$ cat src/rtl/pb_classifier_multi.sv
// N-channel push-button front end: per channel a 2-FF synchroniser, press/release
// debounce, and a SHORT/LONG press classifier with registered event pulses.
module pb_classifier_multi #(
  parameter int N_CH            = 4,
  parameter int DEBOUNCE_P      = 300,
  parameter int LONG_T          = 5000,
  parameter int LONG_ON_RELEASE = 0,
  parameter int CNT_W           = $clog2(LONG_T + 1)
) (
  input  logic            clk,
  input  logic            rst,
  input  logic [N_CH-1:0] pb,
  output logic [N_CH-1:0] short_p,
  output logic [N_CH-1:0] long_p,
  output logic [N_CH-1:0] held
);

  localparam logic [2:0] ST_IDLE  = 3'd0;
  localparam logic [2:0] ST_DB    = 3'd1;
  localparam logic [2:0] ST_PRESS = 3'd2;
  localparam logic [2:0] ST_LONG  = 3'd3;
  localparam logic [2:0] ST_REL   = 3'd4;

  localparam logic [CNT_W-1:0] DB_LAST   = CNT_W'(DEBOUNCE_P - 1);
  localparam logic [CNT_W-1:0] LONG_LAST = CNT_W'(LONG_T - 1);
  localparam logic [CNT_W-1:0] CNT_ONE   = CNT_W'(1);
  localparam logic [CNT_W-1:0] CNT_MAX   = '1;
  localparam logic             LONG_AT_REL = (LONG_ON_RELEASE != 0);

  for (genvar i = 0; i < N_CH; i++) begin : g_ch
    logic [1:0]       sync;
    logic             s;
    logic [2:0]       state;
    logic [2:0]       state_n;
    logic [CNT_W-1:0] pcnt;
    logic [CNT_W-1:0] rcnt;
    logic             islong;
    logic             short_n;
    logic             long_n;
    logic             short_r;
    logic             long_r;
    logic             held_r;

    assign s = sync[1];

    // NOTE: every always_comb output gets a default first so no path leaves it
    // unassigned; otherwise synthesis infers a latch.
    always_comb begin
      state_n = state;
      short_n = 1'b0;
      long_n  = 1'b0;
      case (state)
        ST_IDLE:  if (s) state_n = ST_DB;
        ST_DB: begin
          if (!s)                  state_n = ST_IDLE;
          else if (pcnt == DB_LAST) state_n = ST_PRESS;
        end
        ST_PRESS: begin
          if (!s) state_n = ST_REL;
          else if (pcnt == LONG_LAST) begin
            state_n = ST_LONG;
            long_n  = !LONG_AT_REL;
          end
        end
        ST_LONG:  if (!s) state_n = ST_REL;
        ST_REL: begin
          if (s) state_n = islong ? ST_LONG : ST_PRESS;
          else if (rcnt == DB_LAST) begin
            state_n = ST_IDLE;
            short_n = !islong;
            long_n  = islong && LONG_AT_REL;
          end
        end
        default:  state_n = ST_IDLE;
      endcase
    end

    // NOTE: sequential state uses non-blocking assignments so every register
    // samples pre-edge values regardless of statement order.
    always_ff @(posedge clk or negedge rst) begin
      if (!rst) begin
        sync    <= '0;
        state   <= ST_IDLE;
        pcnt    <= '0;
        rcnt    <= '0;
        islong  <= 1'b0;
        short_r <= 1'b0;
        long_r  <= 1'b0;
        held_r  <= 1'b0;
      end else begin
        sync    <= {sync[0], pb[i]};
        state   <= state_n;
        short_r <= short_n;
        long_r  <= long_n;
        held_r  <= (state_n == ST_PRESS) || (state_n == ST_LONG) || (state_n == ST_REL);
        case (state)
          ST_IDLE: pcnt <= '0;
          ST_DB: begin
            if (s) begin
              if (pcnt == DB_LAST)       pcnt <= '0;
              else if (pcnt != CNT_MAX)  pcnt <= pcnt + CNT_ONE;
            end
          end
          ST_PRESS: begin
            if (!s) begin
              rcnt   <= '0;
              islong <= 1'b0;
            end else if (pcnt != LONG_LAST && pcnt != CNT_MAX) begin
              pcnt <= pcnt + CNT_ONE;
            end
          end
          ST_LONG: begin
            if (!s) begin
              rcnt   <= '0;
              islong <= 1'b1;
            end
          end
          // pcnt is left alone here so a release glitch resumes the hold timing
          ST_REL: if (!s && rcnt != CNT_MAX) rcnt <= rcnt + CNT_ONE;
          default: pcnt <= '0;
        endcase
      end
    end

    assign short_p[i] = short_r;
    assign long_p[i]  = long_r;
    assign held[i]    = held_r;
  end

endmodule

$ cat config.mk
export PLATFORM = ihp-sg13g2
export DESIGN_NAME = pb_classifier_multi
export DESIGN_NICKNAME = d
export VERILOG_FILES = /design/src/rtl/pb_classifier_multi.sv
export SDC_FILE = /design/constraint.sdc
export NUM_CORES = 1
export LEC_CHECK = 0
export BUFFER_PORTS_ARGS = -buffer_cell sg13g2_buf_1
export CAP_MARGIN = 25
export CORE_UTILIZATION = 55
export DETAILED_ROUTE_END_ITERATION = 8
export PLACE_DENSITY = 0.75
export SYNTH_ARGS = -nofsm -noshare
export SYNTH_HDL_FRONTEND = slang
export SYNTH_SLANG_ARGS = --single-unit
export TNS_END_PERCENT = 5
$ cat constraint.sdc
create_clock -name clk -period 1.58 [get_ports clk]
set_clock_uncertainty 0.2 [all_clocks]
set_input_delay 0.158 -clock clk [delete_from_list [all_inputs] [get_ports clk]]
set_output_delay 0.158 -clock clk [all_outputs]
set_load 0.02 [all_outputs]
==> flow_summary.json, run 1 <==
{
  "fp.dieH_um": 201,
  "core_area_mm2": 0.0269,
  "r2r_start": "g_ch[3].pcnt[1]",
  "die-area_mm2": 0.0405,
  "drc": 0,
  "clkPwrFrac_pct": 45.8,
  "clock_path_buffers": 3,
  "startpoint": "g_ch[3].pcnt[1]",
  "p_seq_share_pct": 51.7,
  "cts_htree_levels": 5,
  "crit_fanout": 6,
  "start_kind": "flop",
  "ys_seq_elements": 140,
  "metal3_usage_pct": 12.9,
  "area_delta_synth_final_pct": 11.4,
  "die_x_um": 201,
  "slew_violations": 0,
  "crit_slowest_cell": "and4_2",
  "tns_ns": 0,
  "hold_viol": 0,
  "crit_required_ns": 1.63,
  "min_from": "g_ch[0].sync[0]",
  "yosysSeqAreaShare_pct": 45.1,
  "power_density_mw_per_mm2": 555,
  "finalSetupViolations": 0,
  "max_slew_margin_pct": 88.1,
  "cts.sinks": 140,
  "p_total_mw": 9.39,
  "synth_cells": 1009,
  "cts_made_buffers": 49,
  "rsz0062_at_grt": "yes",
  "drv_fanout": 1,
  "num_antenna_cells": 0,
  "synthesis.nets": 1015,
  "place_ws_ns": 0.0855,
  "antenna_found_initial": 0,
  "path_clk_slew_ns": 0.03,
  "grt_start_max_net_pins": 17,
  "initialDrtViolationCount": 506,
  "use_metal2_pct": 22.0,
  "antenna_left": 0,
  "cpPeakStageDelay_ns": 0.23,
  "timing.final.crit_share_pct": 95.1,
  "syn_area_mm2": 0.0152,
  "finalWeightedCongestion": 0.459,
  "hold_end": "g_ch[0].sync[1]",
  "period_minus_slack_ns": 1.50,
  "synth.avg_cell_area_um2": 15.1,
  "drive_gt1_share_pct": 8.33,
  "busiest_layer": "Metal2",
  "clkLatencyLatePin_ns": 0.37,
  "gr-usage-metal4_pct": 0.133,
  "pin_count": 18,
  "ys_types": 38,
  "hold_slack_ns": 0.0172,
  "r2r_slack_ns": 0.08,
  "rr_worst_depth": 6,
  "start_util_pct": 56.4,
  "rr_endpoint": "g_ch[3].pcnt[11]",
  "routed-via-count": 7315,
  "grt_pass1_wl_mm": 42.1,
  "worst_slew_pin_slew_ns": 0.300,
  "taps": 0,
  "yosys_warnings": 1,
  "firstDrtPassIters": 5,
  "portBuffers": 17,
  "max_cap_violations": 0,
  "path_cells": "and4_2, nand4_1, nor3_1, nand2_1, nor4_1, a21o_1",
  "cts_root_buffer": "buf_8",
  "status": "complete, but fails checks",
  "wirelength_mm": 24.8,
  "switching_power_mw": 1.45,
  "dpl.hpwl_mm": 17.6,
  "std_cell_rows": 43,
  "internal-power_mw": 7.94,
  "power.switching_fraction_pct": 15.5,
  "violations": "fanout limit",
  "viasPerCell": 6.62,
  "fmax_ghz": 0.665,
  "overflow": 0,
  "comb_power_share_pct": 2.4,
  "critPathKind": "reg2reg",
  "worst_slack_ns": 0.0767,
  "hold_depth": 0,
  "hp-class": "reg2reg",
  "regArea_mm2": 0.00686,
  "grt.total_usage_pct": 8.52,
  "nets": 1101,
  "cts_tree": "built",
  "grt_pass1_vias": 7079,
  "worstSetupEndpointType": "flop",
  "ir_worst_vdd_uv": 16800,
  "leakage_nw": 725,
  "cp.arrival_ns": 1.56,
  "nFillCells": 1362,
  "multiInputGateArea_mm2": 0.00704,
  "wl_per_cell_um": 22.4
}
-- layout make-up --
class / count / area share (%)
clock buffer: 49 / 8.89
clock inverter: 12 / 0.386
inverter: 49 / 1.58
multi-input combinational: 714 / 41.6
sequential: 140 / 40.5
timing repair buffer: 141 / 7.02
-- placed cells by master (no fill, tap or decap), drive strengths merged, types with 3 or more instances in the layout --
cell	netlist	final
a21o	37	37
a21oi	64	64
a221oi	3	3
a22oi	7	7
and2	24	24
and3	9	9
and4	9	9
buf	106	182
dfrbpq	140	140
dlygate4sd3	0	8
inv	49	61
mux2	15	15
nand2	83	83
nand2b	44	44
nand3	60	60
nand3b	18	18
nand4	43	43
nor2	61	61
nor2b	12	12
nor3	39	39
nor4	37	37
o21ai	123	123
or2	12	12
or4	9	9
-- cells by family (layout without fill, tap and decap cells) --
family	Yosys count	in the layout	synth area share [%]
buf+inv	155	251	8.73
flops	140	140	45.1
mux	15	15	1.79
compound gates	234	234	15.2
xor+xnor	3	3	0.287
simple gates	462	462	28.9
-- power by group through the flow --
| stage | Clock (mW) | Combinational, mW | Sequential [mW] |
|---|---|---|---|
| 2_1_floorplan | 0 | 0.143 | 4.88 |
| 3_3_place_gp | 0 | 0.212 | 4.89 |
| 3_5_place_dp | 0 | 0.213 | 4.89 |
| 4_1_cts | 4.35 | 0.229 | 4.85 |
| 5_1_grt | 4.53 | 0.255 | 4.86 |
| 6_report | 4.30 | 0.229 | 4.86 |
-- flip-flops by register name (all words and copies together) (netlist names) --
| name | count |
|---|---|
| g_ch.short_r | 4 |
| g_ch.sync | 8 |
| g_ch.state | 12 |
| g_ch.held_r | 4 |
| g_ch.islong | 4 |
| g_ch.pcnt | 52 |
| g_ch.long_r | 4 |
| g_ch.rcnt | 52 |
-- worst max-delay path by stage --
stage                       endpoint  slack, ns  cells after the start
finish              g_ch[3].pcnt[11]       0.08                      6
detailed placement  g_ch[1].pcnt[11]       0.09                      7
global route        g_ch[3].pcnt[11]      -0.03                      6
floorplan            g_ch[0].pcnt[6]       0.08                      8
global placement    g_ch[1].pcnt[11]       0.11                      7
CTS                  g_ch[3].pcnt[8]       0.08                      6
-- Yosys cell counts (all sizes together) --
library cell / n / area, um^2
a21o: 37 / 472
buf: 106 / 1060
dfrbpq: 140 / 6860
inv: 49 / 267
xor2: 2 / 29.0
nor3: 39 / 390
and2: 24 / 218
nand3b: 18 / 229
a221oi: 3 / 43.5
nand2b: 44 / 405
and3: 9 / 114
a21oi: 64 / 597
nand4: 43 / 468
nor2: 61 / 446
or3: 2 / 25.4
nand3: 60 / 544
and4: 9 / 131
mux2: 15 / 272
a22oi: 7 / 75.9
xnor2: 1 / 14.5
nor2b: 12 / 109
or4: 9 / 131
nor4: 37 / 446
nand2: 83 / 621
or2: 12 / 111
o21ai: 123 / 1120
-- stage by stage --
step	area, um^2	util, %	cells
after global placement	15200	56.4	1036
after detailed placement	15200	56.4	1036
final	16900	62.9	1105
after floorplan	15200	-	1009
after global routing	16900	62.9	1105
after CTS	16900	62.7	1105
-- repair_timing --
item | 4_1_cts | 5_1_grt
resized for setup | 0 | 8
endpoints found under the setup margin | 0 | 23
hold buffers | 8 | 0
endpoints found under the hold margin | 12 | 0
setup buffers | 0 | 0
-- metal layers --
metal   part of all wire (%)  wire [um]  up-vias
Metal1                     -          -     3824
Metal2                    54      13400     3295
Metal3                    42      10500      196
Metal4                   3.5        862        0
Metal5                     0          0        -
-- critical path, delay by kind of cell, from the launching register on --
kind               cells  cell delay [ns]
DFF                    1             0.20
AOI/OAI and AO/OA      1             0.11
and+or+nand+nor        5             0.88
(Power assumes the default switching activity.)
==> run 2, diff against run 1 <==
--- a/config.mk
+++ b/config.mk
@@ -7,9 +7,9 @@
 export LEC_CHECK = 0
 export BUFFER_PORTS_ARGS = -buffer_cell sg13g2_buf_1
 export CAP_MARGIN = 25
-export CORE_UTILIZATION = 55
+export CORE_UTILIZATION = 40
 export DETAILED_ROUTE_END_ITERATION = 8
-export PLACE_DENSITY = 0.75
+export PLACE_DENSITY_LB_ADDON = 0.05
 export SYNTH_ARGS = -nofsm -noshare
 export SYNTH_HDL_FRONTEND = slang
 export SYNTH_SLANG_ARGS = --single-unit
==> constraint.sdc (replaced) <==
create_clock -name clk -period 1.6 [get_ports clk]
set_clock_uncertainty 0.2 [all_clocks]
set_input_delay 0.16 -clock clk [delete_from_list [all_inputs] [get_ports clk]]
set_output_delay 0.16 -clock clk [all_outputs]
set_load 0.02 [all_outputs]
==> run 2 against run 1 <==
  * The run still ends with fanout limit unresolved
  * Critical path depth stayed put
  * Register-to-register slack worse by 0.03 ns
  * Non-clock buffer count is 5 higher
  * Core utilization is 17 points lower
  * Critical path type unchanged
==> flow_summary.json, run 2 (synthesized netlist as in run 1, its figures left out) <==
{
  "status": "complete, but fails checks",
  "violations": "fanout limit",
  "hold_viol": 0,
  "worstSetupEndpointType": "flop",
  "grt.total_usage_pct": 6.92,
  "power.switching_fraction_pct": 15.4,
  "clkLatencyLatePin_ns": 0.38,
  "max_cap_violations": 0,
  "wirelength_mm": 26.5,
  "num_antenna_cells": 0,
  "cts.sinks": 140,
  "hold_slack_ns": 0.0443,
  "initialDrtViolationCount": 408,
  "leakage_nw": 1370,
  "nets": 1106,
  "crit_required_ns": 1.66,
  "reg_top3": "g_ch.pcnt (52), g_ch.rcnt (52), g_ch.state (12)",
  "mostFrequentLayoutCell": "dfrbpq_1",
  "post-route-util_pct": 45.4,
  "grt_pass1_wl_mm": 44.8,
  "period_minus_slack_ns": 1.56,
  "ir_worst_vdd_uv": 6720,
  "hold_depth": 2,
  "overflow": 0,
  "internal-power_mw": 7.85,
  "portBuffers": 17,
  "hold_end": "g_ch[1].sync[0]",
  "finalWeightedCongestion": 0.460,
  "rr_worst_depth": 6,
  "dpl.hpwl_mm": 19.6,
  "timing.final.crit_share_pct": 97.3,
  "cts_htree_levels": 5,
  "finalSetupViolations": 0,
  "grt_start_max_net_pins": 17,
  "grt_pass1_vias": 7607,
  "clkPwrFrac_pct": 45.8,
  "max_slew_margin_pct": 87.7,
  "fmax_ghz": 0.642,
  "core_area_mm2": 0.0375,
  "drv_fanout": 1,
  "r2r_slack_ns": 0.04,
  "drive_gt1_share_pct": 9.82,
  "antenna_found_initial": 0,
  "cts_root_buffer": "buf_8",
  "r2r_start": "g_ch[1].pcnt[5]",
  "comb_power_share_pct": 2.6,
  "routed-via-count": 7312,
  "start_kind": "flop",
  "die_x_um": 230,
  "path_clk_slew_ns": 0.02,
  "firstDrtPassIters": 4,
  "critPathKind": "reg2reg",
  "rsz0062_at_grt": "yes",
  "switching_power_mw": 1.43,
  "cts_made_buffers": 49,
  "nFillCells": 2253,
  "wl_per_cell_um": 23.9,
  "clock_path_buffers": 3,
  "crit_fanout": 6,
  "start_util_pct": 40.5,
  "layout_common_cells": "139 x dfrbpq_1, 123 x o21ai_1, 111 x buf_1, 78 x nand2_1, 61 x inv_1",
  "rr_endpoint": "g_ch[1].pcnt[9]",
  "cts_tree": "built",
  "min_from": "pb[1]",
  "p_seq_share_pct": 51.7,
  "taps": 0,
  "slew_violations": 0,
  "fp.dieH_um": 230,
  "die-area_mm2": 0.0528,
  "antenna_left": 0,
  "pin_count": 18,
  "cp.arrival_ns": 1.62,
  "hp-class": "in2reg",
  "drc": 0,
  "worst_slew_pin_slew_ns": 0.308,
  "area_delta_synth_final_pct": 12.0,
  "power_density_mw_per_mm2": 545,
  "viasPerCell": 6.59,
  "std_cell_rows": 51
}
==> run 2: cell types whose count changed in the layout (fill, tap and decap cells not counted), moves of 3 or more <==
cell    previous run  this run
a21o_1            36        32
a21o_2             1         5
buf_1            117       111
buf_2             11        19
buf_4              1         4
==> run 2: worst max path at each step <==
stage                          start                to  cells past startpoint
finish               g_ch[1].pcnt[5]   g_ch[1].pcnt[9]                      6
global route        g_ch[2].state[1]   g_ch[2].pcnt[6]                      8
CTS                 g_ch[2].state[1]   g_ch[2].pcnt[8]                      7
detailed placement  g_ch[2].state[0]  g_ch[2].pcnt[12]                      7
global placement     g_ch[3].pcnt[9]   g_ch[3].pcnt[3]                      7
floorplan            g_ch[0].pcnt[0]   g_ch[0].pcnt[6]                      8
==> run 2: power groups by stage <==
stage                     logic [mW]  registers (mW)  clock network, mW
after detailed placement       0.226            4.83                  0
final                          0.240            4.79               4.25
after global routing           0.269            4.80               4.49
after floorplan                0.141            4.82                  0
after global placement         0.222            4.83                  0
after CTS                      0.239            4.79               4.31
==> run 2: cell type report <==
cell class                 count  area (um^2)  share of cell area (%)
multi-input combinational    714         7060                    41.5
sequential                   140         6860                    40.3
clock buffer                  49         1500                    8.84
timing repair buffer         146         1260                    7.41
inverter                      49          267                    1.57
clock inverter                12         65.3                   0.384
==> run 2: per-stage QoR <==
step	area [um^2]	cells	power [mW]	setup TNS, ns	setup slack (ns)
after floorplan	15200	1009	4.96	0	0.0981
after global placement	15200	1039	5.05	0	0.0809
after detailed placement	15200	1039	5.06	0	0.0102
after CTS	16900	1108	9.34	0	0.0147
after global routing	17000	1110	9.56	-0.0460	-0.0251
final	17000	1110	9.28	0	0.0430
==> run 2: critical path: stages, from the launching register on <==
cell and delay (ns):
dfrbpq_1 0.23, nand4_1 0.26, or4_1 0.28, and2_1 0.14
and3_1 0.12, mux2_1 0.12, a21o_1 0.10
==> run 2: timing repair <==
action / in CTS / in global routing
hold buffers: 8 / 0
endpoints found under the hold margin: 8 / 0
setup buffers: 0 / 2
resized for setup: 0 / 16
endpoints found under the setup margin: 0 / 37
==> run 2: layer usage <==
metal	global-route usage, %	vias to the layer above	wire length (um)
Metal5	0	-	0
Metal4	0	0	546
Metal3	11.3	136	11900
Metal2	16.9	3351	14000
Metal1	-	3825	-
==> run 3, diff against run 2 <==
--- a/config.mk
+++ b/config.mk
@@ -7,6 +7,8 @@
 export LEC_CHECK = 0
 export BUFFER_PORTS_ARGS = -buffer_cell sg13g2_buf_1
 export CAP_MARGIN = 25
+export CELL_PAD_IN_SITES_DETAIL_PLACEMENT = 1
+export CELL_PAD_IN_SITES_GLOBAL_PLACEMENT = 1
 export CORE_UTILIZATION = 40
 export DETAILED_ROUTE_END_ITERATION = 8
 export PLACE_DENSITY_LB_ADDON = 0.05
==> run 3 against run 2 <==
  * The run still ends with fanout limit unresolved
  * Clock power is essentially flat
  * Cell count grew 0.54%
  * Cell area grew 0.43%
  * Via count grew 1.7%
  * Critical path type unchanged
  * Largest cell class unchanged
==> flow_summary.json, run 3 (synthesized netlist as in run 1, its figures left out) <==
{
  "period_minus_slack_ns": 1.51,
  "rsz0062_at_grt": "yes",
  "hold_viol": 0,
  "max_slew_margin_pct": 87.1,
  "rr_endpoint": "g_ch[1].pcnt[9]",
  "leakage_nw": 1260,
  "area_delta_synth_final_pct": 12.5,
  "cts_htree_levels": 5,
  "slew_violations": 0,
  "std_cell_rows": 51,
  "nets": 1112,
  "clock_path_buffers": 3,
  "pin_count": 18,
  "layout_common_cells": "136 x dfrbpq_1, 126 x buf_1, 123 x o21ai_1, 78 x nand2_1, 61 x inv_1",
  "taps": 0,
  "finalWeightedCongestion": 0.444,
  "dpl.hpwl_mm": 22.4,
  "route.metal3.wl_mm": 12.8,
  "fp.dieH_um": 230,
  "crit_required_ns": 1.66,
  "core_area_mm2": 0.0375,
  "start_kind": "flop",
  "cts_tree": "built",
  "status": "complete, but fails checks",
  "start_util_pct": 40.5,
  "worstSetupEndpointType": "flop",
  "crit_fanout": 7,
  "wl_metal2_mm": 16.7,
  "viasPerCell": 6.66,
  "antenna_left": 0,
  "routed-via-count": 7433,
  "numPlacedInstances": 1046,
  "grt_start_max_net_pins": 17,
  "firstDrtPassIters": 4,
  "cts.sinks": 140,
  "num_antenna_cells": 0,
  "drive_gt1_share_pct": 9.86,
  "tns_ns": 0,
  "crit_slowest_cell": "nand4_1",
  "instances_no_fill": 1116,
  "grt_pass1_vias": 7934,
  "cts_root_buffer": "buf_8",
  "hp-class": "in2async",
  "reg_top3": "g_ch.pcnt (52), g_ch.rcnt (52), g_ch.state (12)",
  "wirelength_mm": 30.0,
  "rr_worst_depth": 6,
  "antenna_found_initial": 0,
  "timing.final.crit_share_pct": 94.4,
  "wl_per_cell_um": 26.9,
  "power_density_mw_per_mm2": 544,
  "initialDrtViolationCount": 313,
  "die_x_um": 230,
  "path_clk_slew_ns": 0.03,
  "critPathKind": "reg2reg",
  "grt.total_usage_pct": 7.67,
  "grt_pass1_wl_mm": 49.4,
  "overflow": 0,
  "worst_slew_pin_slew_ns": 0.324,
  "violations": "fanout limit",
  "cpPeakStageDelay_ns": 0.25,
  "mostFrequentLayoutCell": "dfrbpq_1",
  "fmax_ghz": 0.662,
  "max_cap_violations": 0,
  "clkLatencyLatePin_ns": 0.37,
  "ir_worst_vdd_uv": 9200,
  "r2r_start": "g_ch[1].pcnt[0]",
  "drc": 0,
  "finalSetupViolations": 0,
  "cp.arrival_ns": 1.57,
  "r2r_slack_ns": 0.09,
  "cts_made_buffers": 49,
  "drv_fanout": 1,
  "metal4_length_um": 469,
  "portBuffers": 17,
  "nFillCells": 2584,
  "die-area_mm2": 0.0528,
  "path_cells": "nand4_1, or4_1, and2_1, and3_1, mux2_1, a21o_1"
}
run 3: changes by cell type in the layout (fill, tap and decap cells not counted), moves of 2 or more:
cell / previous run / this run
buf_1: 111 / 126
buf_2: 19 / 11
dfrbpq_1: 139 / 136
dfrbpq_2: 1 / 4
nor3_1: 34 / 31
nor3_2: 5 / 8
a21o_1: 32 / 34
a21o_2: 5 / 3
and4_1: 9 / 7
and4_2: 0 / 2
nand2b_1: 43 / 41
nand2b_2: 1 / 3
nor4_1: 31 / 29
nor4_2: 6 / 8
run 3: worst max path at each step:
stage                          start          endpoint  slack [ns]
floorplan            g_ch[0].pcnt[0]   g_ch[0].pcnt[6]         0.1
global placement     g_ch[1].pcnt[2]   g_ch[1].pcnt[2]        0.08
detailed placement   g_ch[2].pcnt[0]  g_ch[2].pcnt[12]        0.02
CTS                  g_ch[2].pcnt[0]  g_ch[2].pcnt[12]        0.02
global route        g_ch[3].state[2]   g_ch[3].pcnt[5]       0.002
finish               g_ch[1].pcnt[0]   g_ch[1].pcnt[9]        0.09
run 3: power breakdown:
group / total, mW / internal (mW) / switching (mW)
registers: 4.80 / 4.77 / 0.0246
logic: 0.239 / 0.0844 / 0.155
clock network: 4.27 / 2.98 / 1.28
total: 9.30 / 7.84 / 1.46
run 3: final cells by class:
| class | instances | area (um^2) | area share (%) |
|---|---|---|---|
| Clock buffer | 49 | 1500 | 8.80 |
| Clock inverter | 12 | 65.3 | 0.382 |
| Inverter | 49 | 267 | 1.56 |
| Multi-Input combinational cell | 714 | 7110 | 41.6 |
| Sequential cell | 140 | 6870 | 40.2 |
| Timing Repair Buffer | 152 | 1270 | 7.45 |
run 3: timing repair:
action,4_1_cts,5_1_grt
endpoints found under the hold margin,8,0
setup buffers,0,1
hold buffers,8,0
resized for setup,0,26
endpoints found under the setup margin,0,49
run 3: worst max-delay path, delay by kind of cell (launching register included):
family / cells / cell delay (ns)
AND/OR/NAND/NOR: 4 / 0.75
flip-flops: 1 / 0.23
multiplexers: 1 / 0.12
AO/OA/AOI/OAI: 1 / 0.10
run 3: metal layers:
layer   share of wire (%)  GRT usage, %  up-vias
Metal1                  -             -     3826
Metal2                 56          19.5     3529
Metal3                 43          11.9       78
Metal4                1.6        0.0331        0
Metal5                  0             0        -
run 3: stage by stage:
step / hold WS (ns) / area [um^2] / setup slack [ns] / utilization, % / power, mW
2_1_floorplan: -0.0164 / 15200 / 0.0981 / - / 4.96
3_3_place_gp: -0.0151 / 15300 / 0.0806 / 40.7 / 5.05
3_5_place_dp: -0.0152 / 15300 / 0.0199 / 40.7 / 5.06
4_1_cts: 0.0229 / 17000 / 0.0165 / 45.3 / 9.38
5_1_grt: 0.0100 / 17100 / 0.00152 / 45.6 / 9.60
6_report: 0.0153 / 17100 / 0.0892 / 45.6 / 9.30
